The PDK used here is ASAP7 with modified .lib files: the timing, capacitance and power values were changed, while the .lef, .gds and wire RC files are unchanged. All results below are for the modified .lib, and differ from what the original PDK gives.

--- config.mk ---
export PLATFORM = asap7
export DESIGN_NAME = csr_decoder
export DESIGN_NICKNAME = d
export VERILOG_FILES = /design/src/rtl/csr_pkg.sv /design/src/rtl/csr_entry_fifo.sv /design/src/rtl/csr_decoder.sv
export SDC_FILE = /design/constraint.sdc
export NUM_CORES = 1
export LEC_CHECK = 0
export BC_NLDM_LIB_FILES = /design/modified/asap7sc7p5t_AO_RVT_FF_nldm_211120.lib /design/modified/asap7sc7p5t_INVBUF_RVT_FF_nldm_220122.lib /design/modified/asap7sc7p5t_OA_RVT_FF_nldm_211120.lib /design/modified/asap7sc7p5t_SIMPLE_RVT_FF_nldm_211120.lib /design/modified/asap7sc7p5t_SEQ_RVT_FF_nldm_220123.lib
export BUFFER_PORTS_ARGS = -buffer_cell BUFx2_ASAP7_75t_R
export CORE_ASPECT_RATIO = 1.75
export CORE_MARGIN = 1
export CORE_UTILIZATION = 43
export CORNER = BC
export CTS_CLUSTER_SIZE = 10
export DETAILED_ROUTE_END_ITERATION = 6
export HOLD_SLACK_MARGIN = 5.0
export PLACE_DENSITY = 0.59
export REMOVE_ABC_BUFFERS = 1
export SLEW_MARGIN = 15
export SYNTH_ARGS = -nofsm -noshare
export SYNTH_HDL_FRONTEND = slang
export SYNTH_SLANG_ARGS = --single-unit
--- constraint.sdc ---
# times in ps, capacitances in fF
create_clock -name clk -period 510 [get_ports clk]
set_clock_uncertainty 10 [all_clocks]
set_input_delay 51 -clock clk [delete_from_list [all_inputs] [get_ports clk]]
set_output_delay 51 -clock clk [all_outputs]
set_load 2 [all_outputs]
--- src/rtl/csr_pkg.sv ---
// Shared types and default geometry for the sparse-to-dense CSR image decoder.
package csr_pkg;

    localparam int COL_LENGTH         = 8;
    localparam int WORD_LENGTH        = 8;
    localparam int DOUBLE_WORD_LENGTH = 16;
    localparam int IMAGE_SIZE         = 28;
    localparam int FIFO_DEPTH         = 4;
    localparam int PIXELS             = IMAGE_SIZE * IMAGE_SIZE;

    typedef enum logic [1:0] {
        IDLE = 2'd0,
        SCAN = 2'd1,
        DONE = 2'd2
    } state_e;

endpackage

--- src/rtl/csr_entry_fifo.sv ---
// Small circular buffer holding {linear index, value} entries ahead of the pixel walker.
module csr_entry_fifo #(
    parameter int width      = 24,
    parameter int fifo_depth = 4
) (
    input  logic                             clk,
    input  logic                             rst,
    input  logic                             push,
    input  logic                             pop,
    input  logic                             flush,
    input  logic [width-1:0]                 wdata,
    output logic [width-1:0]                 rdata,
    output logic                             full,
    output logic                             empty,
    output logic [$clog2(fifo_depth+1)-1:0]  count_next
);

    localparam int AW = (fifo_depth > 1) ? $clog2(fifo_depth) : 1;
    localparam int CW = $clog2(fifo_depth + 1);
    localparam logic [AW-1:0] LAST_PTR = AW'(fifo_depth - 1);

    logic [width-1:0] mem_q [fifo_depth];
    logic [AW-1:0]    wr_ptr_q, wr_ptr_d, rd_ptr_q, rd_ptr_d;
    logic [CW-1:0]    count_q, count_d;
    logic             push_s, pop_s;

    assign full       = (count_q == CW'(fifo_depth));
    assign empty      = (count_q == {CW{1'b0}});
    assign rdata      = mem_q[rd_ptr_q];
    assign push_s     = push && !full && !flush;
    assign pop_s      = pop && !empty && !flush;
    assign count_next = count_d;

    // Next pointer/occupancy; flush discards everything at once.
    always_comb begin
        wr_ptr_d = wr_ptr_q;
        rd_ptr_d = rd_ptr_q;
        count_d  = count_q;
        if (flush) begin
            wr_ptr_d = {AW{1'b0}};
            rd_ptr_d = {AW{1'b0}};
            count_d  = {CW{1'b0}};
        end else begin
            if (push_s) begin
                wr_ptr_d = (wr_ptr_q == LAST_PTR) ? {AW{1'b0}} : wr_ptr_q + AW'(1);
            end else begin
                wr_ptr_d = wr_ptr_q;
            end
            if (pop_s) begin
                rd_ptr_d = (rd_ptr_q == LAST_PTR) ? {AW{1'b0}} : rd_ptr_q + AW'(1);
            end else begin
                rd_ptr_d = rd_ptr_q;
            end
            count_d = count_q + CW'(push_s) - CW'(pop_s);
        end
    end

    // Pointer and occupancy registers.
    always_ff @(posedge clk or negedge rst) begin
        if (!rst) begin
            wr_ptr_q <= {AW{1'b0}};
            rd_ptr_q <= {AW{1'b0}};
            count_q  <= {CW{1'b0}};
        end else begin
            wr_ptr_q <= wr_ptr_d;
            rd_ptr_q <= rd_ptr_d;
            count_q  <= count_d;
        end
    end

    // Entry storage needs no reset: occupancy gates every read.
    always_ff @(posedge clk) begin
        if (push_s) begin
            mem_q[wr_ptr_q] <= wdata;
        end
    end

endmodule

--- src/rtl/csr_decoder.sv ---
// Expands a stream of (row, col, value) nonzero entries into a dense raster of
// image_size*image_size pixels, filling gaps with zeros and dropping misordered entries.
module csr_decoder
    import csr_pkg::*;
#(
    parameter int col_length         = COL_LENGTH,
    parameter int word_length        = WORD_LENGTH,
    parameter int double_word_length = DOUBLE_WORD_LENGTH,
    parameter int image_size         = IMAGE_SIZE,
    parameter int fifo_depth         = FIFO_DEPTH
) (
    input  logic                          clk,
    input  logic                          rst,
    input  logic                          start,
    input  logic [double_word_length-1:0] nnz,
    input  logic                          in_valid,
    output logic                          in_ready,
    input  logic [word_length-1:0]        in_value,
    input  logic [col_length-1:0]         in_col,
    input  logic [col_length-1:0]         in_row,
    output logic                          out_valid,
    input  logic                          out_ready,
    output logic [word_length-1:0]        out_data,
    output logic                          out_last,
    output logic                          done,
    output logic                          order_err
);

    localparam int DW = double_word_length;
    localparam int EW = DW + word_length;
    localparam int CW = $clog2(fifo_depth + 1);
    localparam logic [DW-1:0] PIX_END  = DW'(image_size * image_size);
    localparam logic [DW-1:0] PIX_LAST = DW'(image_size * image_size - 1);

    state_e                 state_q, state_d;
    logic [DW-1:0]          pix_q, pix_d, used_q, used_d, nnz_q, nnz_d;
    logic                   out_valid_q, out_valid_d, out_last_q, out_last_d;
    logic                   done_q, done_d, order_err_q, order_err_d, in_ready_q, in_ready_d;
    logic [word_length-1:0] out_data_q, out_data_d, head_val_s;
    logic [DW-1:0]          in_idx_s, head_idx_s, slot_s;
    logic [EW-1:0]          head_s;
    logic [CW-1:0]          count_next_s;
    logic                   push_s, pop_s, flush_s, discard_s, fill_s;
    logic                   out_fire_s, full_s, empty_s, quota_s;

    assign in_idx_s   = DW'(in_row) * DW'(image_size) + DW'(in_col);
    assign {head_idx_s, head_val_s} = head_s;
    // The output register holds pixel pix while valid, so the next slot is one beyond it.
    assign slot_s     = out_valid_q ? pix_q + DW'(1) : pix_q;
    assign quota_s    = (used_q >= nnz_q);
    assign out_fire_s = out_valid_q && out_ready;
    assign push_s     = in_valid && in_ready_q && !full_s && !discard_s;
    assign in_ready_d = (state_d != DONE) && (count_next_s < CW'(fifo_depth));
    assign done_d     = (state_d == DONE);

    csr_entry_fifo #(
        .width      (EW),
        .fifo_depth (fifo_depth)
    ) u_fifo (
        .clk        (clk),
        .rst        (rst),
        .push       (push_s),
        .pop        (pop_s),
        .flush      (flush_s),
        .wdata      ({in_idx_s, in_value}),
        .rdata      (head_s),
        .full       (full_s),
        .empty      (empty_s),
        .count_next (count_next_s)
    );

    // Per-slot decision: emit the head, emit a zero, drop a bad head, or stall.
    always_comb begin
        state_d     = state_q;
        used_d      = used_q;
        nnz_d       = nnz_q;
        out_valid_d = out_valid_q;
        out_data_d  = out_data_q;
        out_last_d  = out_last_q;
        order_err_d = order_err_q;
        pop_s       = 1'b0;
        flush_s     = 1'b0;
        discard_s   = 1'b0;
        fill_s      = 1'b0;
        if (out_fire_s) begin
            out_valid_d = 1'b0;
            out_last_d  = 1'b0;
            pix_d       = out_last_q ? pix_q : pix_q + DW'(1);
        end else begin
            pix_d       = pix_q;
        end
        case (state_q)
            IDLE: begin
                if (start) begin
                    state_d     = SCAN;
                    nnz_d       = nnz;
                    pix_d       = {DW{1'b0}};
                    used_d      = {DW{1'b0}};
                    order_err_d = 1'b0;
                end else begin
                    state_d     = IDLE;
                end
            end
            SCAN: begin
                discard_s = in_valid && in_ready_q && quota_s;
                fill_s    = !out_valid_q || (out_ready && !out_last_q);
                if (discard_s) begin
                    order_err_d = 1'b1;
                end else begin
                    order_err_d = order_err_q;
                end
                if (fill_s && !empty_s && (head_idx_s >= PIX_END || head_idx_s < slot_s)) begin
                    pop_s       = 1'b1;
                    used_d      = used_q + DW'(1);
                    order_err_d = 1'b1;
                end else if (fill_s && !empty_s && head_idx_s == slot_s) begin
                    pop_s       = 1'b1;
                    used_d      = used_q + DW'(1);
                    out_valid_d = 1'b1;
                    out_data_d  = head_val_s;
                    out_last_d  = (slot_s == PIX_LAST);
                end else if (fill_s && (!empty_s || quota_s)) begin
                    out_valid_d = 1'b1;
                    out_data_d  = {word_length{1'b0}};
                    out_last_d  = (slot_s == PIX_LAST);
                end else begin
                    pop_s       = 1'b0;
                end
                if (out_fire_s && out_last_q) begin
                    state_d = DONE;
                end else begin
                    state_d = SCAN;
                end
            end
            DONE: begin
                flush_s     = 1'b1;
                order_err_d = order_err_q | !empty_s;
                state_d     = IDLE;
            end
            default: begin
                state_d = IDLE;
            end
        endcase
    end

    // State, counters and registered outputs.
    always_ff @(posedge clk or negedge rst) begin
        if (!rst) begin
            state_q     <= IDLE;
            pix_q       <= {DW{1'b0}};
            used_q      <= {DW{1'b0}};
            nnz_q       <= {DW{1'b0}};
            out_valid_q <= 1'b0;
            out_data_q  <= {word_length{1'b0}};
            out_last_q  <= 1'b0;
            done_q      <= 1'b0;
            order_err_q <= 1'b0;
            in_ready_q  <= 1'b0;
        end else begin
            state_q     <= state_d;
            pix_q       <= pix_d;
            used_q      <= used_d;
            nnz_q       <= nnz_d;
            out_valid_q <= out_valid_d;
            out_data_q  <= out_data_d;
            out_last_q  <= out_last_d;
            done_q      <= done_d;
            order_err_q <= order_err_d;
            in_ready_q  <= in_ready_d;
        end
    end

    assign in_ready  = in_ready_q;
    assign out_valid = out_valid_q;
    assign out_data  = out_data_q;
    assign out_last  = out_last_q;
    assign done      = done_q;
    assign order_err = order_err_q;

endmodule
--- asap7_excerpts/config.mk ---
# Excerpt of asap7/config.mk
# The design's config.mk overrides what is set with ?=.
export DONT_USE_CELLS          = *x1p*_ASAP7* *xp*_ASAP7*
export DONT_USE_CELLS          += SDF* ICG*
export IO_PLACER_H             ?= M4
export IO_PLACER_V             ?= M5
export MIN_ROUTING_LAYER       ?= M2
export MIN_CLK_ROUTING_LAYER   ?= M4
export MAX_ROUTING_LAYER       ?= M7
--- asap7_excerpts/tech.lef ---
# Excerpt of asap7/lef/asap7_tech_1x_201209.lef
LAYER M1
  TYPE ROUTING ;
  DIRECTION VERTICAL ;
  PITCH 0.036 ;
  WIDTH 0.018 ;
END M1
LAYER M2
  TYPE ROUTING ;
  DIRECTION HORIZONTAL ;
  WIDTH 0.018 ;
  PITCH 0.045 0.036 ;
END M2
LAYER M3
  TYPE ROUTING ;
  DIRECTION VERTICAL ;
  PITCH 0.036 ;
  WIDTH 0.018 ;
END M3
LAYER M4
  TYPE ROUTING ;
  DIRECTION HORIZONTAL ;
  PITCH 0.048 ;
  WIDTH 0.024 ;
END M4
LAYER M5
  TYPE ROUTING ;
  DIRECTION VERTICAL ;
  PITCH 0.048 ;
  WIDTH 0.024 ;
END M5
LAYER M6
  TYPE ROUTING ;
  DIRECTION HORIZONTAL ;
  PITCH 0.064 ;
  WIDTH 0.032 ;
END M6
LAYER M7
  TYPE ROUTING ;
  DIRECTION VERTICAL ;
  PITCH 0.064 ;
  WIDTH 0.032 ;
  TYPE ROUTING ;
  DIRECTION VERTICAL ;
END M7
# Excerpt of asap7/lef/asap7sc7p5t_28_R_1x_220121a.lef
SITE asap7sc7p5t
  CLASS CORE ;
  SIZE 0.054 BY 0.270 ;
END asap7sc7p5t
--- asap7_excerpts/setRC.tcl ---
# Excerpt of asap7/setRC.tcl
# Resistance in kohm and capacitance in fF, per um of wire. Final timing uses extracted values instead.
set_layer_rc -layer M2 -resistance 4.62311E-02 -capacitance 1.84542E-01
set_layer_rc -layer M3 -resistance 3.63251E-02 -capacitance 1.53955E-01
set_layer_rc -layer M4 -resistance 2.03083E-02 -capacitance 1.89434E-01
set_layer_rc -layer M5 -resistance 1.93005E-02 -capacitance 1.71593E-01
set_layer_rc -layer M6 -resistance 1.18619E-02 -capacitance 1.76146E-01
set_layer_rc -layer M7 -resistance 1.25311E-02 -capacitance 1.47030E-01
set_wire_rc -signal -resistance 3.23151E-02 -capacitance 1.73323E-01
set_wire_rc -clock -resistance 5.13971E-02 -capacitance 1.44549E-01
--- asap7_excerpts/modified/cells.lib ---
/* Modified .lib (not the original ASAP7 values) */
/* An excerpt, not the whole library; the values are the modified ones that the flow read. Cells:
   for some kinds of gate, the type with the most instances after synthesis of run 1. It also covers
   part of the worst setup path after layout of run 1. Some of that path's arcs have their delay
   table, with only the index points near the path's slews and loads. Where several tables fit an
   arc's edges, the slowest sets its delay; tables that set no delay on this path are left out.
   Further tables are examples, with their first few index points only. Units and nominal
   conditions, the same in each file, are given once. Other cells, attributes and tables are
   omitted. */
/* /design/modified/asap7sc7p5t_AO_RVT_FF_nldm_211120.lib (modified) */
library (asap7sc7p5t_AO_RVT_FF_nldm_211120) {
  delay_model : table_lookup;
  capacitive_load_unit (1,ff);
  leakage_power_unit : "1pW";
  time_unit : "1ps";
  voltage_unit : "1V";
  nom_voltage : 0.77;
  lu_table_template (delay_template_7x7_x1) {
    variable_1 : input_net_transition;
    variable_2 : total_output_net_capacitance;
  }
  cell (AO21x1_ASAP7_75t_R) {
    area : 0.08748;
    leakage_power () {
      value : 77.9143;
    }
    pin (Y) {
      direction : output;
      function : "(A1 * A2) + (B)";
    }
    pin (A1) {
      direction : input;
      capacitance : 0.440206;
      rise_capacitance : 0.440206;
      fall_capacitance : 0.434234;
    }
    pin (A2) {
      direction : input;
      capacitance : 0.450263;
      rise_capacitance : 0.450263;
      fall_capacitance : 0.450141;
    }
    pin (B) {
      direction : input;
      capacitance : 0.450469;
      rise_capacitance : 0.445041;
      fall_capacitance : 0.450469;
    }
  }
  cell (AOI211x1_ASAP7_75t_R) {
    area : 0.17496;
    pin (Y) {
      direction : output;
      function : "(!A1 * !B * !C) + (!A2 * !B * !C)";
      timing () {
        related_pin : "C";
        timing_sense : negative_unate;
        timing_type : combinational;
        when : "(!A1 * A2 * !B)";
        cell_fall (delay_template_7x7_x1) {
          index_1 ("20, 40");
          index_2 ("1.44, 2.88, 5.76");
          values ( \
            "10.8113, 14.5768, 20.9181", \
            "13.8707, 18.8277, 26.5112" \
          );
        }
      }
    }
    pin (A1) {
      direction : input;
      capacitance : 0.650197;
      rise_capacitance : 0.644041;
      fall_capacitance : 0.650197;
    }
    pin (A2) {
      direction : input;
      capacitance : 0.70787;
      rise_capacitance : 0.696643;
      fall_capacitance : 0.70787;
    }
    pin (B) {
      direction : input;
      capacitance : 0.692302;
      rise_capacitance : 0.680721;
      fall_capacitance : 0.692302;
    }
    pin (C) {
      direction : input;
      capacitance : 0.752373;
      rise_capacitance : 0.752373;
      fall_capacitance : 0.751201;
    }
  }
}
/* /design/modified/asap7sc7p5t_INVBUF_RVT_FF_nldm_220122.lib (modified) */
library (asap7sc7p5t_INVBUF_RVT_FF_nldm_211120) {
  lu_table_template (delay_template_7x7_x1) {
    variable_1 : input_net_transition;
    variable_2 : total_output_net_capacitance;
  }
  cell (BUFx2_ASAP7_75t_R) {
    area : 0.0729;
    leakage_power () {
      value : 107.853;
    }
    pin (Y) {
      direction : output;
      function : "A";
      timing () {
        related_pin : "A";
        timing_sense : positive_unate;
        timing_type : combinational;
        cell_rise (delay_template_7x7_x1) {
          index_1 ("5, 10, 20");
          index_2 ("1.44, 2.88, 5.76");
          values ( \
            "8.9831, 10.6021, 13.4728", \
            "10.0625, 11.6773, 14.5498", \
            "11.9754, 13.5801, 16.4454" \
          );
        }
      }
    }
    pin (A) {
      direction : input;
      capacitance : 0.478945;
      rise_capacitance : 0.478945;
      fall_capacitance : 0.478666;
    }
  }
  cell (INVx1_ASAP7_75t_R) {
    area : 0.04374;
    leakage_power () {
      value : 49.2505;
    }
    pin (Y) {
      direction : output;
      function : "!A";
      timing () {
        related_pin : "A";
        timing_sense : negative_unate;
        timing_type : combinational;
        cell_rise (delay_template_7x7_x1) {
          index_1 ("5, 10");
          index_2 ("0.72, 1.44, 2.88");
          values ( \
            "5.14806, 7.10554, 10.9386", \
            "6.61307, 8.77241, 12.5882" \
          );
        }
      }
    }
    pin (A) {
      direction : input;
      capacitance : 0.704227;
      rise_capacitance : 0.704188;
      fall_capacitance : 0.704227;
    }
  }
}
/* /design/modified/asap7sc7p5t_OA_RVT_FF_nldm_211120.lib (modified) */
library (asap7sc7p5t_OA_RVT_FF_nldm_211120) {
  lu_table_template (delay_template_7x7_x1) {
    variable_1 : input_net_transition;
    variable_2 : total_output_net_capacitance;
  }
  power_lut_template (power_template_7x7_x1) {
    variable_1 : input_transition_time;
    variable_2 : total_output_net_capacitance;
  }
  cell (OA21x2_ASAP7_75t_R) {
    area : 0.10206;
    leakage_power () {
      value : 196.532;
    }
    pin (Y) {
      direction : output;
      function : "(A1 * B) + (A2 * B)";
      timing () {
        related_pin : "A2";
        timing_sense : positive_unate;
        timing_type : combinational;
        cell_fall (delay_template_7x7_x1) {
          index_1 ("10, 20, 40");
          index_2 ("1.44, 2.88, 5.76");
          values ( \
            "21.214, 24.0374, 28.8165", \
            "24.6938, 27.531, 32.2992", \
            "30.1348, 33.0902, 37.9738" \
          );
        }
      }
      internal_power () {
        related_pin : "B";
        when : "(!A1 * A2)";
        rise_power (power_template_7x7_x1) {
          index_1 ("5, 10");
          index_2 ("1.44, 2.88, 5.76");
          values ( \
            "0.205623, 0.215139, 0.225743", \
            "0.200036, 0.20892, 0.220087" \
          );
        }
      }
    }
    pin (A1) {
      direction : input;
      capacitance : 0.537971;
      rise_capacitance : 0.530804;
      fall_capacitance : 0.537971;
    }
    pin (A2) {
      direction : input;
      capacitance : 0.564186;
      rise_capacitance : 0.564186;
      fall_capacitance : 0.564126;
    }
    pin (B) {
      direction : input;
      capacitance : 0.553599;
      rise_capacitance : 0.553599;
      fall_capacitance : 0.547449;
    }
  }
}
/* /design/modified/asap7sc7p5t_SIMPLE_RVT_FF_nldm_211120.lib (modified) */
library (asap7sc7p5t_SIMPLE_RVT_FF_nldm_250407) {
  lu_table_template (delay_template_7x7) {
    variable_1 : input_net_transition;
    variable_2 : total_output_net_capacitance;
  }
  power_lut_template (power_template_7x7) {
    variable_1 : input_transition_time;
    variable_2 : total_output_net_capacitance;
  }
  cell (AND2x2_ASAP7_75t_R) {
    area : 0.08748;
    cell_leakage_power : 147.137;
    leakage_power () {
      value : 147.137;
    }
    pin (Y) {
      direction : output;
      function : "(A * B)";
    }
    pin (A) {
      direction : input;
      capacitance : 0.492008;
      rise_capacitance : 0.492008;
      fall_capacitance : 0.482185;
    }
    pin (B) {
      direction : input;
      capacitance : 0.502;
      rise_capacitance : 0.501241;
      fall_capacitance : 0.502;
    }
  }
  cell (AND4x2_ASAP7_75t_R) {
    area : 0.11664;
    pin (Y) {
      direction : output;
      function : "(A * B * C * D)";
      timing () {
        related_pin : "A";
        timing_sense : positive_unate;
        timing_type : combinational;
        cell_rise (delay_template_7x7) {
          index_1 ("5, 10, 20");
          index_2 ("2.88, 5.76, 11.52");
          values ( \
            "26.8471, 32.1192, 41.0085", \
            "28.0079, 33.2802, 42.173", \
            "30.6122, 35.8754, 44.7528" \
          );
        }
      }
    }
    pin (A) {
      direction : input;
      capacitance : 0.571458;
      rise_capacitance : 0.570518;
      fall_capacitance : 0.571458;
    }
    pin (B) {
      direction : input;
      capacitance : 0.533869;
      rise_capacitance : 0.533869;
      fall_capacitance : 0.524363;
    }
    pin (C) {
      direction : input;
      capacitance : 0.531889;
      rise_capacitance : 0.531889;
      fall_capacitance : 0.522076;
    }
    pin (D) {
      direction : input;
      capacitance : 0.547315;
      rise_capacitance : 0.547315;
      fall_capacitance : 0.536678;
    }
  }
  cell (FAx1_ASAP7_75t_R) {
    area : 0.20412;
    cell_leakage_power : 215.236;
    leakage_power () {
      value : 215.236;
    }
    pin (CON) {
      direction : output;
      function : "(!A * !B) + (!A * !CI) + (!B * !CI)";
      timing () {
        related_pin : "A";
        timing_sense : negative_unate;
        timing_type : combinational;
        when : "(B * !CI)";
        cell_rise (delay_template_7x7) {
          index_1 ("10, 20");
          index_2 ("0.72, 1.44");
          values ( \
            "18.1725, 22.6477", \
            "21.0958, 25.5708" \
          );
        }
      }
    }
    pin (SN) {
      direction : output;
      function : "(A * B * !CI) + (A * !B * CI) + (!A * B * CI) + (!A * !B * !CI)";
    }
    pin (A) {
      direction : input;
      capacitance : 1.77765;
      rise_capacitance : 1.77765;
      fall_capacitance : 1.77602;
    }
    pin (B) {
      direction : input;
      capacitance : 1.95052;
      rise_capacitance : 1.94768;
      fall_capacitance : 1.95052;
    }
    pin (CI) {
      direction : input;
      capacitance : 1.43662;
      rise_capacitance : 1.43466;
      fall_capacitance : 1.43662;
    }
  }
  cell (NAND2x1_ASAP7_75t_R) {
    area : 0.08748;
    cell_leakage_power : 113.185;
    leakage_power () {
      value : 113.185;
    }
    pin (Y) {
      direction : output;
      function : "(!A) + (!B)";
      internal_power () {
        related_pin : "B";
        rise_power (power_template_7x7) {
          index_1 ("5, 10");
          index_2 ("0.72, 1.44, 2.88");
          values ( \
            "0.253812, 0.277499, 0.299171", \
            "0.231492, 0.252042, 0.275945" \
          );
        }
      }
    }
    pin (A) {
      direction : input;
      capacitance : 1.06819;
      rise_capacitance : 1.06819;
      fall_capacitance : 1.03486;
    }
    pin (B) {
      direction : input;
      capacitance : 1.06974;
      rise_capacitance : 1.06815;
      fall_capacitance : 1.06974;
    }
  }
  cell (NAND2x2_ASAP7_75t_R) {
    area : 0.1458;
    pin (Y) {
      direction : output;
      function : "(!A) + (!B)";
      timing () {
        related_pin : "A";
        timing_sense : negative_unate;
        timing_type : combinational;
        cell_rise (delay_template_7x7) {
          index_1 ("5, 10, 20");
          index_2 ("2.88, 5.76");
          values ( \
            "12.6358, 17.7272", \
            "14.7921, 19.9159", \
            "19.0514, 24.397" \
          );
        }
      }
    }
    pin (A) {
      direction : input;
      capacitance : 2.0781;
      rise_capacitance : 2.0781;
      fall_capacitance : 2.01583;
    }
    pin (B) {
      direction : input;
      capacitance : 2.19954;
      rise_capacitance : 2.19577;
      fall_capacitance : 2.19954;
    }
  }
  cell (NOR2x1_ASAP7_75t_R) {
    area : 0.08748;
    cell_leakage_power : 60.0935;
    leakage_power () {
      value : 60.0935;
    }
    pin (Y) {
      direction : output;
      function : "(!A * !B)";
      timing () {
        related_pin : "A";
        timing_sense : negative_unate;
        timing_type : combinational;
        cell_rise (delay_template_7x7) {
          index_1 ("5, 10");
          index_2 ("0.72, 1.44");
          values ( \
            "5.21697, 6.66946", \
            "6.15405, 7.6529" \
          );
        }
      }
    }
    pin (A) {
      direction : input;
      capacitance : 0.849763;
      rise_capacitance : 0.821145;
      fall_capacitance : 0.849763;
    }
    pin (B) {
      direction : input;
      capacitance : 0.861268;
      rise_capacitance : 0.861268;
      fall_capacitance : 0.859739;
    }
  }
  cell (OR3x1_ASAP7_75t_R) {
    area : 0.08748;
    cell_leakage_power : 121.587;
    leakage_power () {
      value : 121.587;
    }
    pin (Y) {
      direction : output;
      function : "(A) + (B) + (C)";
    }
    pin (A) {
      direction : input;
      capacitance : 0.45105;
      rise_capacitance : 0.45105;
      fall_capacitance : 0.450202;
    }
    pin (B) {
      direction : input;
      capacitance : 0.423099;
      rise_capacitance : 0.415007;
      fall_capacitance : 0.423099;
    }
    pin (C) {
      direction : input;
      capacitance : 0.445925;
      rise_capacitance : 0.436882;
      fall_capacitance : 0.445925;
    }
  }
  cell (OR5x1_ASAP7_75t_R) {
    area : 0.11664;
    pin (Y) {
      direction : output;
      function : "(A) + (B) + (C) + (D) + (E)";
      timing () {
        related_pin : "C";
        timing_sense : positive_unate;
        timing_type : combinational;
        cell_fall (delay_template_7x7) {
          index_1 ("10, 20, 40");
          index_2 ("2.88, 5.76");
          values ( \
            "35.1085, 42.7542", \
            "36.719, 44.3659", \
            "39.7409, 47.4196" \
          );
        }
      }
    }
    pin (A) {
      direction : input;
      capacitance : 0.391465;
      rise_capacitance : 0.391465;
      fall_capacitance : 0.390151;
    }
    pin (B) {
      direction : input;
      capacitance : 0.36051;
      rise_capacitance : 0.352648;
      fall_capacitance : 0.36051;
    }
    pin (C) {
      direction : input;
      capacitance : 0.359127;
      rise_capacitance : 0.350884;
      fall_capacitance : 0.359127;
    }
    pin (D) {
      direction : input;
      capacitance : 0.359407;
      rise_capacitance : 0.350523;
      fall_capacitance : 0.359407;
    }
    pin (E) {
      direction : input;
      capacitance : 0.387538;
      rise_capacitance : 0.378088;
      fall_capacitance : 0.387538;
    }
  }
  cell (TIEHIx1_ASAP7_75t_R) {
    area : 0.04374;
    cell_leakage_power : 1.31457;
    leakage_power () {
      value : 1.31457;
    }
    pin (H) {
      direction : output;
      function : "1";
    }
  }
  cell (XNOR2x2_ASAP7_75t_R) {
    area : 0.16038;
    cell_leakage_power : 183.694;
    leakage_power () {
      value : 183.694;
    }
    pin (Y) {
      direction : output;
      function : "(A * B) + (!A * !B)";
      timing () {
        related_pin : "B";
        timing_sense : negative_unate;
        timing_type : combinational;
        when : "!A";
        cell_fall (delay_template_7x7) {
          index_1 ("5, 10");
          index_2 ("1.44, 2.88");
          values ( \
            "21.6128, 23.8961", \
            "22.6689, 24.9477" \
          );
        }
      }
    }
    pin (A) {
      direction : input;
      capacitance : 0.757568;
      rise_capacitance : 0.753081;
      fall_capacitance : 0.757568;
    }
    pin (B) {
      direction : input;
      capacitance : 0.710038;
      rise_capacitance : 0.710038;
      fall_capacitance : 0.642752;
    }
  }
}
/* /design/modified/asap7sc7p5t_SEQ_RVT_FF_nldm_220123.lib (modified) */
library (asap7sc7p5t_SEQ_RVT_FF_nldm_220123) {
  lu_table_template (delay_template_7x7) {
    variable_1 : input_net_transition;
    variable_2 : total_output_net_capacitance;
  }
  power_lut_template (passive_power_template_7x1) {
    variable_1 : input_transition_time;
  }
  cell (DFFASRHQNx1_ASAP7_75t_R) {
    area : 0.37908;
    pin (QN) {
      direction : output;
      function : "IQN";
      timing () {
        related_pin : "CLK";
        timing_sense : non_unate;
        timing_type : rising_edge;
        cell_fall (delay_template_7x7) {
          index_1 ("5, 10");
          index_2 ("1.44, 2.88, 5.76, 11.52");
          values ( \
            "52.1685, 60.316, 72.743, 92.7842", \
            "54.1515, 62.2999, 74.7231, 94.7635" \
          );
        }
      }
    }
    pin (CLK) {
      direction : input;
      capacitance : 0.488057;
      rise_capacitance : 0.488057;
      fall_capacitance : 0.487869;
    }
    pin (D) {
      direction : input;
      capacitance : 0.604726;
      rise_capacitance : 0.604726;
      fall_capacitance : 0.601896;
    }
    pin (RESETN) {
      direction : input;
      capacitance : 0.778822;
      rise_capacitance : 0.778822;
      fall_capacitance : 0.776294;
    }
    pin (SETN) {
      direction : input;
      capacitance : 1.12953;
      rise_capacitance : 1.12725;
      fall_capacitance : 1.12953;
    }
    ff (IQN,IQNN) {
      clear : "!SETN";
      clocked_on : "CLK";
      next_state : "!D";
      preset : "!RESETN";
    }
  }
  cell (DFFHQNx1_ASAP7_75t_R) {
    area : 0.2916;
    leakage_power () {
      value : 164.261;
    }
    pin (QN) {
      direction : output;
      function : "IQN";
    }
    pin (CLK) {
      direction : input;
      capacitance : 0.50635;
      rise_capacitance : 0.501926;
      fall_capacitance : 0.50635;
      internal_power () {
        when : "(!D * !QN)";
        fall_power (passive_power_template_7x1) {
          index_1 ("5, 10, 20");
          values ( \
            "1.00002, 0.991943, 0.984759" \
          );
        }
      }
    }
    pin (D) {
      direction : input;
      capacitance : 0.602709;
      rise_capacitance : 0.602709;
      fall_capacitance : 0.600678;
    }
    ff (IQN,IQNN) {
      clocked_on : "CLK";
      next_state : "!D";
    }
  }
}
The following results are with the modified .lib, not the original.
After elaboration in Yosys (flattened, before gate mapping):

Memory sizes are Yosys's and may differ from the RTL's.
Index checks and enable logic that the tools add are counted.
W data, S select, Z words.

* register bits after elaboration: 70
* bits of input ports: 45
* RAM bits: 88
* memories: 1

* $mul: 1
* reductions and logical operators: 36
* mux-type cells: 42
* $lt $le $gt $ge: 4
* add/subtract/negate cells: 7
* equal/unequal tests: 12
* bitwise logic cells: 2

Memories
* u_fifo.mem_q: words 4, bits a word 22, read ports 1, clocked after Yosys merged registers in 0, wr ports 1, RTL line csr_entry_fifo.sv:22 `logic [width-1:0] mem_q [fifo_depth];`

Operators by type and width (count)
* $mux W16: 8
* $add A16 B1 Y16 const B: 2
* $pmux W16 S2: 1
* $mux W1: 21
* $eq A16 B10 Y1 const B: 1
* $eq A16 B16 Y1: 1
* $ge A16 B10 Y1 const B: 1
* $ge A16 B16 Y1: 1
* $logic_and A1 B1 Y1: 16
* $lt A16 B16 Y1: 1
* $mux W8: 2
* $add A13 B8 Y14: 1
* $mux W2: 7
* $mul A8 B3 Y11 const B: 1
* $reduce_and A3 Y1: 3
* $eq A2 B2 Y1 const B: 4
* $reduce_bool A2 Y1: 4
* $logic_not A1 Y1: 6
* $ne A3 B3 Y1 const B: 2
* $add A2 B1 Y2 const B: 2
* $ne A2 B2 Y1 const B: 2
* $pmux W2 S2: 1
* $add A3 B1 Y3: 1
* $eq A3 B3 Y1 const B: 1
* other kinds (12): 14

Logic depth before layout (Yosys ltp):

Gate-level depths: netlist of run 1.

* depth after elaboration: 14
* gate-level depth with buffers: 18
* gate-level depth less buffers: 15

Cells and area by module:

From an unflattened synthesis of run 1, not the netlist that was laid out.

* cells, all modules: 1233
* area total of the unflattened synthesis: 151.865 sq um

By module, submodules not included
* csr_decoder: cells each 628, times used 1, seq. area each 23.503 sq um, area each 79.884 sq um
* csr_entry_fifo: cells each 605, times used 1, seq. area each 30.647 sq um, area each 71.981 sq um

Worst setup path after synthesis of run 1:

Ideal clock, no wire load.

* path kind: reg2reg
* start point: reg pix_q[3]
* end point: reg in_ready_q (netlist: in_ready)
* setup time: 18.9 ps
* clock period less this slack: 414.5 ps
* setup slack: 95.5 ps
* data required time: 481.1 ps
* cell stages (with the launch flop): 17
* arrival: 385.6 ps
* buffers on the path: 1
* cell sequence: DFFASRHQNx1 OR3x1 BUFx2 OR5x1 OR2x6 NAND2x2 XNOR2x1 AND5x2 AND4x2 AOI211x1 OA21x2 OR3x2 FAx1 XNOR2x2 XNOR2x2 AND2x2 NOR2x1

* longest elaborated chain between the ends: 13
* elaborated cells on any way between the ends: 16
* those cells by class: add/sub (2); order compare (2); eq/ne (1); mux (5); reduce/logical (6)

Ends and longest elaborated chain
* start: declaration: RTL line csr_decoder.sv:36 `logic [DW-1:0] pix_q, pix_d, used_q, used_d, nnz_q, nnz_d;`
* start signal: assignment: RTL line csr_decoder.sv:150 `pix_q <= {DW{1'b0}};`
* start signal: assignment: RTL line csr_decoder.sv:161 `pix_q <= pix_d;`
* $add A16 B1 Y16: RTL line csr_decoder.sv:49 `assign slot_s = out_valid_q ? pix_q + DW'(1) : pix_q;`
* $mux W16 (*): RTL line csr_decoder.sv:49
* $lt A16 B16 Y1 or $eq A16 B16 Y1 (tied branches): RTL line csr_decoder.sv:112, csr_decoder.sv:116
* $logic_or A1 B1 Y1 or $logic_and A1 B1 Y1 (tied branches): RTL line csr_decoder.sv:112, csr_decoder.sv:116
* $logic_and A1 B1 Y1 or $mux W1 (tied branches): RTL line csr_decoder.sv:112, csr_decoder.sv:116
* $mux W1 (*): RTL line csr_decoder.sv:112 `if (fill_s && !empty_s && (head_idx_s >= PIX_END || head_idx_s < slot_s)) begin`
* $mux W1 (*): RTL line csr_decoder.sv:92 `case (state_q)`
* $logic_and A1 B1 Y1 (*) (2 in series): RTL line csr_entry_fifo.sv:31 `assign pop_s = pop && !empty && !flush;`
* $sub A3 B1 Y3 (*): RTL line csr_entry_fifo.sv:54 `count_d = count_q + CW'(push_s) - CW'(pop_s);`
* $mux W3 (*): RTL line csr_entry_fifo.sv:39 `if (flush) begin`
* net count_next_s[2]: RTL line csr_decoder.sv:42 `logic [CW-1:0] count_next_s;`
* $lt A3 B3 Y1 (*): RTL line csr_decoder.sv:53 `assign in_ready_d = (state_d != DONE) && (count_next_s < CW'(fifo_depth));`
* $logic_and A1 B1 Y1 (*): RTL line csr_decoder.sv:53
* net in_ready_d: RTL line csr_decoder.sv:38 `logic done_q, done_d, order_err_q, order_err_d, in_ready_q, in_ready_d;`
* end signal: assignment: RTL line csr_decoder.sv:169 `in_ready_q <= in_ready_d;`
* end: declaration: RTL line csr_decoder.sv:38

Mark *: on every way through the listed nets, which the timed path passes. The rest lies on a longest branch.
A chain may end at the register's enable or synchronous reset.

Worst setup path after layout of run 1:

* start point: reg pix_q[6]
* end point: reg in_ready_q (netlist: in_ready)

The elaborated chain is that of the path after synthesis.

The excerpt's cells in the synthesized netlist of run 1:

Instances and area
* NAND2x1: count 127, total area 11.110 sq um
* INVx1: count 109, total area 4.768 sq um
* OA21x2: count 89, total area 9.083 sq um
* DFFHQNx1: count 84, total area 24.494 sq um
* DFFASRHQNx1: count 69, total area 26.157 sq um
* AO21x1: count 66, total area 5.774 sq um
* BUFx2: count 47, total area 3.426 sq um
* NOR2x1: count 39, total area 3.412 sq um
* AND2x2: count 38, total area 3.324 sq um
* OR3x1: count 38, total area 3.324 sq um
* XNOR2x2: count 21, total area 3.368 sq um
* FAx1: count 15, total area 3.062 sq um
* OR5x1: count 5, total area 0.583 sq um
* AOI211x1: count 2, total area 0.350 sq um
* NAND2x2: count 2, total area 0.292 sq um
* AND4x2: count 1, total area 0.117 sq um
* TIEHIx1: count 1, total area 0.044 sq um
* types not in the excerpt (32): count 223, total area 27.206 sq um
* total: count 976, total area 129.893 sq um

Slew, load and delay along the final worst setup path of run 1:

Extracted parasitics: loads include the wires, and delays are computed at the effective capacitance, not at the whole load.

* path kind: reg2reg
* clock arrival at the launching flip-flop: 39.5 ps

Arc by arc
* DFFASRHQNx1: pins CLK to QN, edges rise to fall, wire delay to the input 0.0 ps, slew at the input 7.3 ps, fanout 6, load 4.37 fF, cell delay 67.4 ps, output arrival 106.9 ps
* OR4x1: pins A to Y, edges fall to fall, wire delay to the input 0.3 ps, slew at the input 46.3 ps, fanout 9, load 5.62 fF, cell delay 41.9 ps, output arrival 149.1 ps
* OR5x1: pins C to Y, edges fall to fall, wire delay to the input 0.6 ps, slew at the input 32.2 ps, fanout 4, load 2.92 fF, cell delay 38.6 ps, output arrival 188.3 ps
* OR2x6: pins B to Y, edges fall to fall, wire delay to the input 0.2 ps, slew at the input 21.3 ps, fanout 3, load 3.52 fF, cell delay 20.3 ps, output arrival 208.8 ps
* NAND2x2: pins A to Y, edges fall to rise, wire delay to the input 0.2 ps, slew at the input 9.5 ps, fanout 4, load 2.99 fF, cell delay 14.7 ps, output arrival 223.7 ps
* XNOR2x1: pins B to Y, edges rise to rise, wire delay to the input 0.3 ps, slew at the input 20.7 ps, fanout 1, load 1.01 fF, cell delay 15.5 ps, output arrival 239.5 ps
* AND5x2: pins E to Y, edges rise to rise, wire delay to the input 0.1 ps, slew at the input 12.2 ps, fanout 2, load 3.39 fF, cell delay 32.6 ps, output arrival 272.2 ps
* AND4x2: pins A to Y, edges rise to rise, wire delay to the input 1.0 ps, slew at the input 18.1 ps, fanout 10, load 8.57 fF, cell delay 39.0 ps, output arrival 312.2 ps
* AOI211x1: pins C to Y, edges rise to fall, wire delay to the input 0.4 ps, slew at the input 34.9 ps, fanout 3, load 1.81 fF, cell delay 14.3 ps, output arrival 326.8 ps
* OA21x2: pins A2 to Y, edges fall to fall, wire delay to the input 0.1 ps, slew at the input 26.3 ps, fanout 3, load 2.32 fF, cell delay 28.1 ps, output arrival 355.0 ps
* OR3x2: pins B to Y, edges fall to fall, wire delay to the input 0.2 ps, slew at the input 12.5 ps, fanout 1, load 1.94 fF, cell delay 23.8 ps, output arrival 379.1 ps
* FAx1: pins A to CON, edges fall to rise, wire delay to the input 0.2 ps, slew at the input 10.4 ps, fanout 1, load 0.89 fF, cell delay 19.3 ps, output arrival 398.5 ps
* XNOR2x2: pins A to Y, edges rise to rise, wire delay to the input 0.1 ps, slew at the input 32.3 ps, fanout 1, load 0.75 fF, cell delay 21.6 ps, output arrival 420.2 ps
* XNOR2x2: pins B to Y, edges rise to fall, wire delay to the input 0.1 ps, slew at the input 6.3 ps, fanout 1, load 0.55 fF, cell delay 20.5 ps, output arrival 440.8 ps
* AND2x2: pins B to Y, edges fall to fall, wire delay to the input 0.0 ps, slew at the input 5.6 ps, fanout 2, load 1.50 fF, cell delay 14.0 ps, output arrival 454.8 ps
* NOR2x1: pins A to Y, edges fall to rise, wire delay to the input 0.0 ps, slew at the input 8.4 ps, fanout 1, load 0.71 fF, cell delay 5.8 ps, output arrival 460.7 ps

* arrival: 460.8 ps
* data required time: 517.6 ps
* setup slack: 56.9 ps

The following results are with the modified .lib, not the original.
==> results.txt, run 1 <==
----------------------------------------------------
[CTS]
  Later-pin clock latency in the skew report ... 41 ps
  Htree depth ... 4
  Inserted Clock Buffers ... 17
  CTS tree ... built
  Clock-pin transition on the worst setup and hold timing paths ... 7 ps
  Cell at the root of the clock tree ... BUFx8
  Sinks on Clock Net ... 153
  Post-CTS setup-driven buffer insertion count ... 0
  Number of resized instances in the post-cts repair step ... 0
  Bufs on Longest Clock Path ... 2
  Hold-fix buffers at CTS ... 0

[Run status]
  Run status ... finished, final reports clean

[Synthesis]
  Synthesized cell area ... 130 um^2
  Proportion of synthesized chip area in sequential cells ... 39.0%
  Commonest register cell after synthesis ... DFFHQNx1
  FF+latch count, synth ... 153
  Post-synth cell types ... 49
  Average instance area after synthesis ... 0.133 um^2
  Number of warning messages in the yosys log ... 1
  Synth async-reset ratio ... 45.1%
  Cell count after synthesis ... 976

[Job]
  Number of max-cap violations ... 0

[Place]
  Last weighted congestion value of the routability-driven placer ... 0.545
  Pre-CTS setup slack ... 64.6 ps
  Number of placed instances, taps included ... 1230
  Count of input and output buffers ... 57
  Half-perimeter wire length of the detailed placement result ... 1750 um

[Critical path]
  Cell type with the highest occurrence count on the critical path ... XNOR2x2
  Data required time at the worst endpoint ... 518 ps
  Arrival time at the worst endpoint ... 461 ps
  Worst setup SP type ... flip-flop
  First element of the critical path ... pix_q[6]
  Slowest stage cell, crit path ... DFFASRHQNx1
  Critical path endpoint category ... flip-flop
  Peak per-stage delay on the critical path ... 67 ps
  Startpoint-to-endpoint class of the critical path ... reg2reg
  Source of the worst register-to-register timing path ... pix_q[6]
  Critical-path cell list ... OR4x1 -> OR5x1 -> OR2x6 -> NAND2x2 -> XNOR2x1 -> AND5x2 -> AND4x2 -> AOI211x1 -> OA21x2 -> OR3x2 -> FAx1 -> XNOR2x2 -> XNOR2x2 -> AND2x2 -> NOR2x1
  Critical path fanouts, max ... 10

[Timing]
  Slew Viols, Final ... 0
  Crit path time final ... 453 ps
  Setup slack of the critical path after layout ... 56.9 ps
  Fmax ... 2210 MHz
  Setup repair after global routing missed its margin ... no
  Relative slew slack ... 38.6%
  Endpoints failing hold ... 0
  Final critical-path share of the clock period ... 88.8%
  Transition at the pin with the smallest max-transition slack ... 196 ps
  Setup-violating endpoint count in the final report ... 0

[Floorplan]
  Horizontal die dimension ... 15.1 um
  Die span in y ... 25.0 um
  Number of top-level pins ... 58
  Number of rows created at floorplan ... 84
  Starting Density ... 43.8%
  Core Region ... 296 um^2
  Area enclosed by the die boundary ... 378 um^2

[GRT]
  Maximum number of pins on one net before global-route repair ... 70
  Global-route congestion overflow total ... 0
  First-pass GRT wire length ... 3950 um
  Via count of the first global-routing pass ... 7990
  Overall Global Routing Usage ... 8.27%

[Routing]
  Overall routed net length ... 2470 um
  Routed wire per std cell ... 1.96 um
  Number of design-rule violations left by the first detailed-router iteration ... 161
  Vias per cell ... 6.68
  Routed vias ... 8436
  Number of detailed-routing iterations run before antenna repair ... 3
  ANT nets after route ... 0
  Post-route DRC violation count ... 0

[Power]
  Pleak ... 113 nW
  Total power density per cell area ... 17900 nW/um^2
  Peak supply drop ... 0.00477 V

[Cells and area]
  Layout overhead on the synthesized area ... 13.1%
  Number of nets in the finished design ... 1141
  Cell Count, Final, Fillers Out ... 1262
  # diodes ... 0
  Fraction of final layout cells with drive strength greater than 1 ... 33.4%

[Hold path]
  Startpoint of the lowest-slack hold path ... nnz[14]
  Class of the tightest hold or removal check ... in2reg

----------------------------------------------------
critical path: cells and delay by family, from the launching register on:
kind	cells	cell delay [ps]
simple gates	9	231
flops	1	67
xor+xnor	3	58
fa+ha+maj	1	19
compound gates	2	42
cells in the final DEF, fill, tap and decap left out, types with 29 or more instances in the layout:
cell type    instances
AND2x2              38
AND3x1              29
BUFx2               57
INVx1              109
AO21x1              66
OA21x2              89
TIEHIx1             69
DFFHQNx1            84
NAND2x1            127
NOR2x1              39
DFFASRHQNx1         69
OR3x1               38
OA211x2             49
stage by stage:
stage          TNS [ps]  area, um^2  utilization (%)  total power, mW  hold WS, ps
2_1_floorplan     -1994         128                -             2.06         19.2
3_3_place_gp          0         139             46.9             2.17         39.9
3_5_place_dp          0         139             46.9             2.18         40.0
4_1_cts               0         147             49.6             2.65         6.54
5_1_grt               0         147             49.6             2.73         5.59
6_report              0         147             49.6             2.63         8.61
report_power, final:
group          switching [mW]  internal (mW)
Clock                   0.226          0.243
Combinational           0.519          0.573
Sequential              0.121          0.950
metal layers:
layer | GRT usage (%) | wire [um]
M4 | 2.05 | 127
M2 | 16.7 | 916
M5 | 2.39 | 57
M7 | 0 | 0
M6 | 0 | 0
M3 | 18.7 | 1370
kinds of logic after synthesis:
| logic type | Yosys count | synth area share [%] |
|---|---|---|
| simple gates | 327 | 23.0 |
| other cells | 1 | 0.0337 |
| fa+ha+maj | 18 | 2.66 |
| flops | 153 | 39.0 |
| buf+inv | 165 | 7.12 |
| xor+xnor | 42 | 5.21 |
| compound gates | 270 | 23.0 |
layout make-up:
| cell class | count | area, um^2 |
|---|---|---|
| Clock buffer | 17 | 5.31 |
| Clock inverter | 15 | 2.57 |
| Sequential cell | 153 | 50.7 |
| Timing Repair Buffer | 74 | 5.76 |
| Multi-Input combinational cell | 657 | 70.0 |
| Tie cell | 69 | 3.02 |
| Inverter | 109 | 4.77 |
| Fill cell | 1589 | 149 |
| Tap cell | 168 | 4.90 |
cells in the mapped netlist, drive strengths merged, types with 5 or more instances:
library cell  number  share of area (%)
AND2              38                2.6
AND3              30                2.0
AND4               5               0.40
AO21              66                4.4
AO221              6               0.67
BUF               56                3.4
DFFASRHQN         69                 20
DFFHQN            84                 19
FA                15                2.4
INV              109                3.7
NAND2            129                8.8
NOR2              39                2.6
OA21              89                7.0
OA211             49                4.4
OAI21             28                2.5
OR2               22                1.5
OR3               39                2.6
OR4               11               0.86
OR5                5               0.45
XNOR2             23                2.9
XOR2              19                2.3
flip-flops by register name, indices dropped and copies added (netlist names):
| name | flops |
|---|---|
| out_valid | 1 |
| done | 1 |
| nnz_q | 16 |
| u_fifo.wr_ptr_q | 2 |
| order_err | 1 |
| u_fifo.rd_ptr_q | 2 |
| in_ready | 1 |
| u_fifo.mem_q | 84 |
| state_q | 1 |
| u_fifo.count_q | 3 |
| used_q | 16 |
| out_data | 8 |
| pix_q | 16 |
| out_last | 1 |
path summary, 6_finish.rpt:
kind                       slack, ps  depth (start not counted)                  to
min in group asynchronous         14                          1            pix_q[8]
max in group asynchronous        420                          1         out_data[1]
min                                9                          2           nnz_q[14]
max                               57                         15            in_ready
min reg2reg                       40                          2  u_fifo.mem_q[0][9]
max reg2reg                       57                         15            in_ready
Note: power is estimated with default switching activity, not from simulation.
==> inputs of run 2 (changes only) <==
--- a/config.mk
+++ b/config.mk
@@ -5,10 +5,10 @@
 export SDC_FILE = /design/constraint.sdc
 export NUM_CORES = 1
 export LEC_CHECK = 0
+export ABC_AREA = 1
 export BC_NLDM_LIB_FILES = /design/modified/asap7sc7p5t_AO_RVT_FF_nldm_211120.lib /design/modified/asap7sc7p5t_INVBUF_RVT_FF_nldm_220122.lib /design/modified/asap7sc7p5t_OA_RVT_FF_nldm_211120.lib /design/modified/asap7sc7p5t_SIMPLE_RVT_FF_nldm_211120.lib /design/modified/asap7sc7p5t_SEQ_RVT_FF_nldm_220123.lib
 export BUFFER_PORTS_ARGS = -buffer_cell BUFx2_ASAP7_75t_R
 export CORE_ASPECT_RATIO = 1.75
-export CORE_MARGIN = 1
 export CORE_UTILIZATION = 43
 export CORNER = BC
 export CTS_CLUSTER_SIZE = 10
The following results are with the modified .lib, not the original.
==> results.txt, run 2 <==
----------------------------------------------------
[Cells and area]
  Number of flip-flops under the largest register name ... 84 (unchanged)
  Layout overhead on the synthesized area ... 12.0%
  # diodes ... 0 (unchanged)
  Fraction of final layout cells with drive strength greater than 1 ... 21.6% (-12 points)
  Number of nets in the finished design ... 1392 (+22%)
  Finished layout cell area ... 170 um^2 (+15%)
  Most common cell after layout, fill and taps aside ... NOR2x1
  Most frequent cells in the layout ... NOR2x1 (260), INVx1 (244), AOI21x1 (138), DFFHQNx1 (84)
  Cell Count, Final, Fillers Out ... 1527 (+21%)
  Reg with most FFs ... u_fifo.mem_q

[Synthesis]
  Cell count after synthesis ... 1222 (+25%)
  Synth top area cells ... DFFASRHQNx1 (17%), DFFHQNx1 (16%), NOR2x1 (15%)
  Most instantiated cells after synthesis ... NOR2x1 (260), INVx1 (244), AOI21x1 (138)
  FF+latch count, synth ... 153 (unchanged)
  Synthesized cell area ... 151 um^2 (+17%)
  Post-synth cell types ... 37 (-24%)
  Commonest register cell after synthesis ... DFFHQNx1
  Proportion of synthesized chip area in sequential cells ... 33.5% (-5.5 points)
  Synth async-reset ratio ... 45.1% (unchanged)
  Average instance area after synthesis ... 0.124 um^2 (-6.9%)
  Most common cell in the netlist ... NOR2x1
  Number of warning messages in the yosys log ... 1 (unchanged)
  Fraction of post-synthesis cell area in the top cell type by area ... 17.3% (-2.9 points)
  Cell taking the most area after synthesis ... DFFASRHQNx1

[Timing]
  Endpoints failing hold ... 0 (unchanged)
  Setup-violating endpoint count in the final report ... 0 (unchanged)
  Transition at the pin with the smallest max-transition slack ... 167 ps (-29.3 ps)
  Crit path time final ... 397 ps (-56.5 ps)
  Relative slew slack ... 47.8% (+9.2 points)
  Final critical-path share of the clock period ... 77.8% (-11 points)
  Fmax ... 2520 MHz (+14%)
  Slew Viols, Final ... 0 (unchanged)
  Fin Setup TNS ... 0 ps (unchanged)
  Setup slack of the critical path after layout ... 113 ps (+56.5 ps)
  Setup repair after global routing missed its margin ... no

[CTS]
  Later-pin clock latency in the skew report ... 39 ps (-2 ps)
  Cell at the root of the clock tree ... BUFx8
  Clock-pin transition on the worst setup and hold timing paths ... 9 ps (about the same)
  Bufs on Longest Clock Path ... 2 (unchanged)
  Htree depth ... 4 (unchanged)
  CTS tree ... built
  Sinks on Clock Net ... 153 (unchanged)
  Inserted Clock Buffers ... 17 (unchanged)
  Post-CTS setup-driven buffer insertion count ... 0 (unchanged)

[Run status]
  Run status ... finished, final reports clean

[Place]
  Last weighted congestion value of the routability-driven placer ... 0.541 (-0.62%)
  Half-perimeter wire length of the detailed placement result ... 1930 um (+10%)
  Count of input and output buffers ... 57 (unchanged)
  Number of placed instances, taps included ... 1494 (+21%)
  Cell area reported after detailed placement ... 161 um^2 (+16%)
  Pre-CTS setup slack ... 106 ps (+41.5 ps)

[Hold path]
  Class of the tightest hold or removal check ... in2reg

[Power]
  Peak supply drop ... 0.00399 V (-16%)
  Total power density per cell area ... 18200 nW/um^2 (+1.3%)
  Pleak ... 117 nW (+3.3%)

[Critical path]
  Critical path fanouts, max ... 22 (+12)
  R2r endpoint ... used_q[3]
  Crit. path cell count ... 22 (+7)
  Family with the most delay on the worst path ... buffers and inverters
  Crit path capture ... used_q[3]
  Startpoint-to-endpoint class of the critical path ... reg2reg
  Total buffers and inverters traversed by the critical path ... 8 (+8)
  Arrival time at the worst endpoint ... 407 ps (-54 ps)
  Slack of the worst reg-to-reg path ... 113 ps (+56 ps)
  Data required time at the worst endpoint ... 520 ps (+2 ps)
  Cell type with the highest occurrence count on the critical path ... NOR2x1
  Slowest stage cell, crit path ... DFFASRHQNx1
  Worst setup SP type ... flip-flop
  Peak per-stage delay on the critical path ... 48 ps (-20 ps)
  First element of the critical path ... u_fifo.rd_ptr_q[1]
  Critical path endpoint category ... flip-flop
  Source of the worst register-to-register timing path ... u_fifo.rd_ptr_q[1]
  R2R cell count ... 22 (+7)
  Critical-path cell list ... BUFx3 -> INVx1 -> BUFx3 -> AO21x1 -> AOI21x1 -> AOI21x1 -> INVx1 -> NOR2x1 -> OAI21x1 -> NOR2x1 -> AND3x1 -> INVx2 -> NOR2x2 -> INVx2 -> NOR2x1 -> NOR2x2 -> NOR2x2 -> NOR2x2 -> INVx5 -> NOR2x1 -> NOR2x1 -> INVx1

[Routing]
  Overall routed net length ... 2580 um (+4.4%)
  Post-route DRC violation count ... 0 (unchanged)
  Number of detailed-routing iterations run before antenna repair ... 4 (+1)
  Routed wire per std cell ... 1.69 um (-14%)
  ANT nets after route ... 0 (unchanged)
  Number of design-rule violations left by the first detailed-router iteration ... 95 (-41%)
  Vias per cell ... 6.15 (-8.0%)
  Routed vias ... 9389 (+11%)

[Floorplan]
  Horizontal die dimension ... 16.2 um (+6.9%)
  Starting Density ... 43.6% (-0.27 points)
  Number of rows created at floorplan ... 91 (+8.3%)
  Area enclosed by the die boundary ... 434 um^2 (+15%)
  Core Region ... 348 um^2 (+17%)
  Number of top-level pins ... 58 (unchanged)
  Die span in y ... 26.8 um (+7.3%)

[Job]
  Number of max-cap violations ... 0 (unchanged)

[GRT]
  First-pass GRT wire length ... 4320 um (+9.2%)
  Maximum number of pins on one net before global-route repair ... 70 (unchanged)
  Overall Global Routing Usage ... 7.61% (-0.66 points)
  Global-route congestion overflow total ... 0 (unchanged)
  Via count of the first global-routing pass ... 8991 (+13%)

----------------------------------------------------
## run 2: cell count changes after synthesis, sizes merged, moves of 22 or more
cell   change
NOR3      +47
NOR2     +247
OR3       -39
OA21      -36
AO21      -25
OA211     -40
INV      +155
OR2       -22
AOI21    +134
NAND2    -107
## run 2: area by class of cell
| class | instances | area [um^2] |
|---|---|---|
| flip-flops and latches | 153 | 50.7 |
| repair buffers | 69 | 5.25 |
| clock buffers | 20 | 5.88 |
| fillers | 1912 | 178 |
| multi-input cells | 758 | 85.1 |
| well taps | 182 | 5.31 |
| inverters | 264 | 12.0 |
| clock inverters | 12 | 2.32 |
| tie cells | 69 | 3.02 |
## run 2: through the flow
| stage | hold WS, ps | total power, mW | utilization, % |
|---|---|---|---|
| floorplan | 19.2 | 2.48 | - |
| global placement | 37.4 | 2.61 | 46.4 |
| detailed placement | 37.1 | 2.62 | 46.4 |
| CTS | 5.83 | 3.11 | 48.7 |
| global route | 5.40 | 3.21 | 48.8 |
| finish | 6.55 | 3.08 | 48.8 |
## run 2: worst min-delay path by stage
| stage | end | cells after the start | slack (ps) | start |
|---|---|---|---|---|
| after floorplan | done | 0 | 19 | rst |
| after detailed placement | u_fifo.mem_q[1][18] | 3 | 37 | u_fifo.mem_q[1][18] |
| after CTS | nnz_q[2] | 2 | 6 | nnz[2] |
| final | nnz_q[3] | 2 | 7 | nnz[3] |
| after global routing | nnz_q[0] | 2 | 5 | nnz[0] |
| after global placement | u_fifo.mem_q[1][15] | 3 | 37 | u_fifo.mem_q[1][15] |
## run 2: what timing repair did
item                                    4_1_cts  5_1_grt
endpoints found under the hold margin         0        1
endpoints found under the setup margin        0        0
hold buffers                                  0        1
resized for setup                             0        0
## run 2: worst register-to-register path, stage by stage (launching register included)
cell and delay [ps]:
DFFASRHQNx1 48, BUFx3 19, INVx1 36, BUFx3 21, AO21x1 19, AOI21x1 8, AOI21x1 14, INVx1 12
NOR2x1 10, OAI21x1 15, NOR2x1 7, AND3x1 13, INVx2 7, NOR2x2 10, INVx2 14, NOR2x1 8
NOR2x2 9, NOR2x2 13, NOR2x2 30, INVx5 28, NOR2x1 13, NOR2x1 7, INVx1 6
## run 2: per-layer routing
layer | routed length, um | global-route usage [%] | vias to the layer above | share of wire (%)
M4 | 113 | 1.63 | 37 | 4.4
M2 | 986 | 15.8 | 5247 | 38
M3 | 1430 | 17.3 | 220 | 55
M1 | - | - | 3885 | -
M6 | 0 | 0 | 0 | 0
M7 | 0 | 0 | - | 0
M5 | 50 | 1.95 | 0 | 1.9
## run 2: power breakdown
group          internal [mW]  switching [mW]  total [mW]
logic                  0.622           0.851        1.47
registers               1.01           0.108        1.12
clock network          0.260           0.222       0.482
## run 2: logic make-up after synthesis
| group | Yosys count | share of synthesized area [%] |
|---|---|---|
| compound gates | 274 | 20.6 |
| xor+xnor | 44 | 4.68 |
| fa+ha+maj | 17 | 2.20 |
| buf+inv | 310 | 10.3 |
| flops | 153 | 33.5 |
| other cells | 1 | 0.0289 |
| simple gates | 423 | 28.7 |
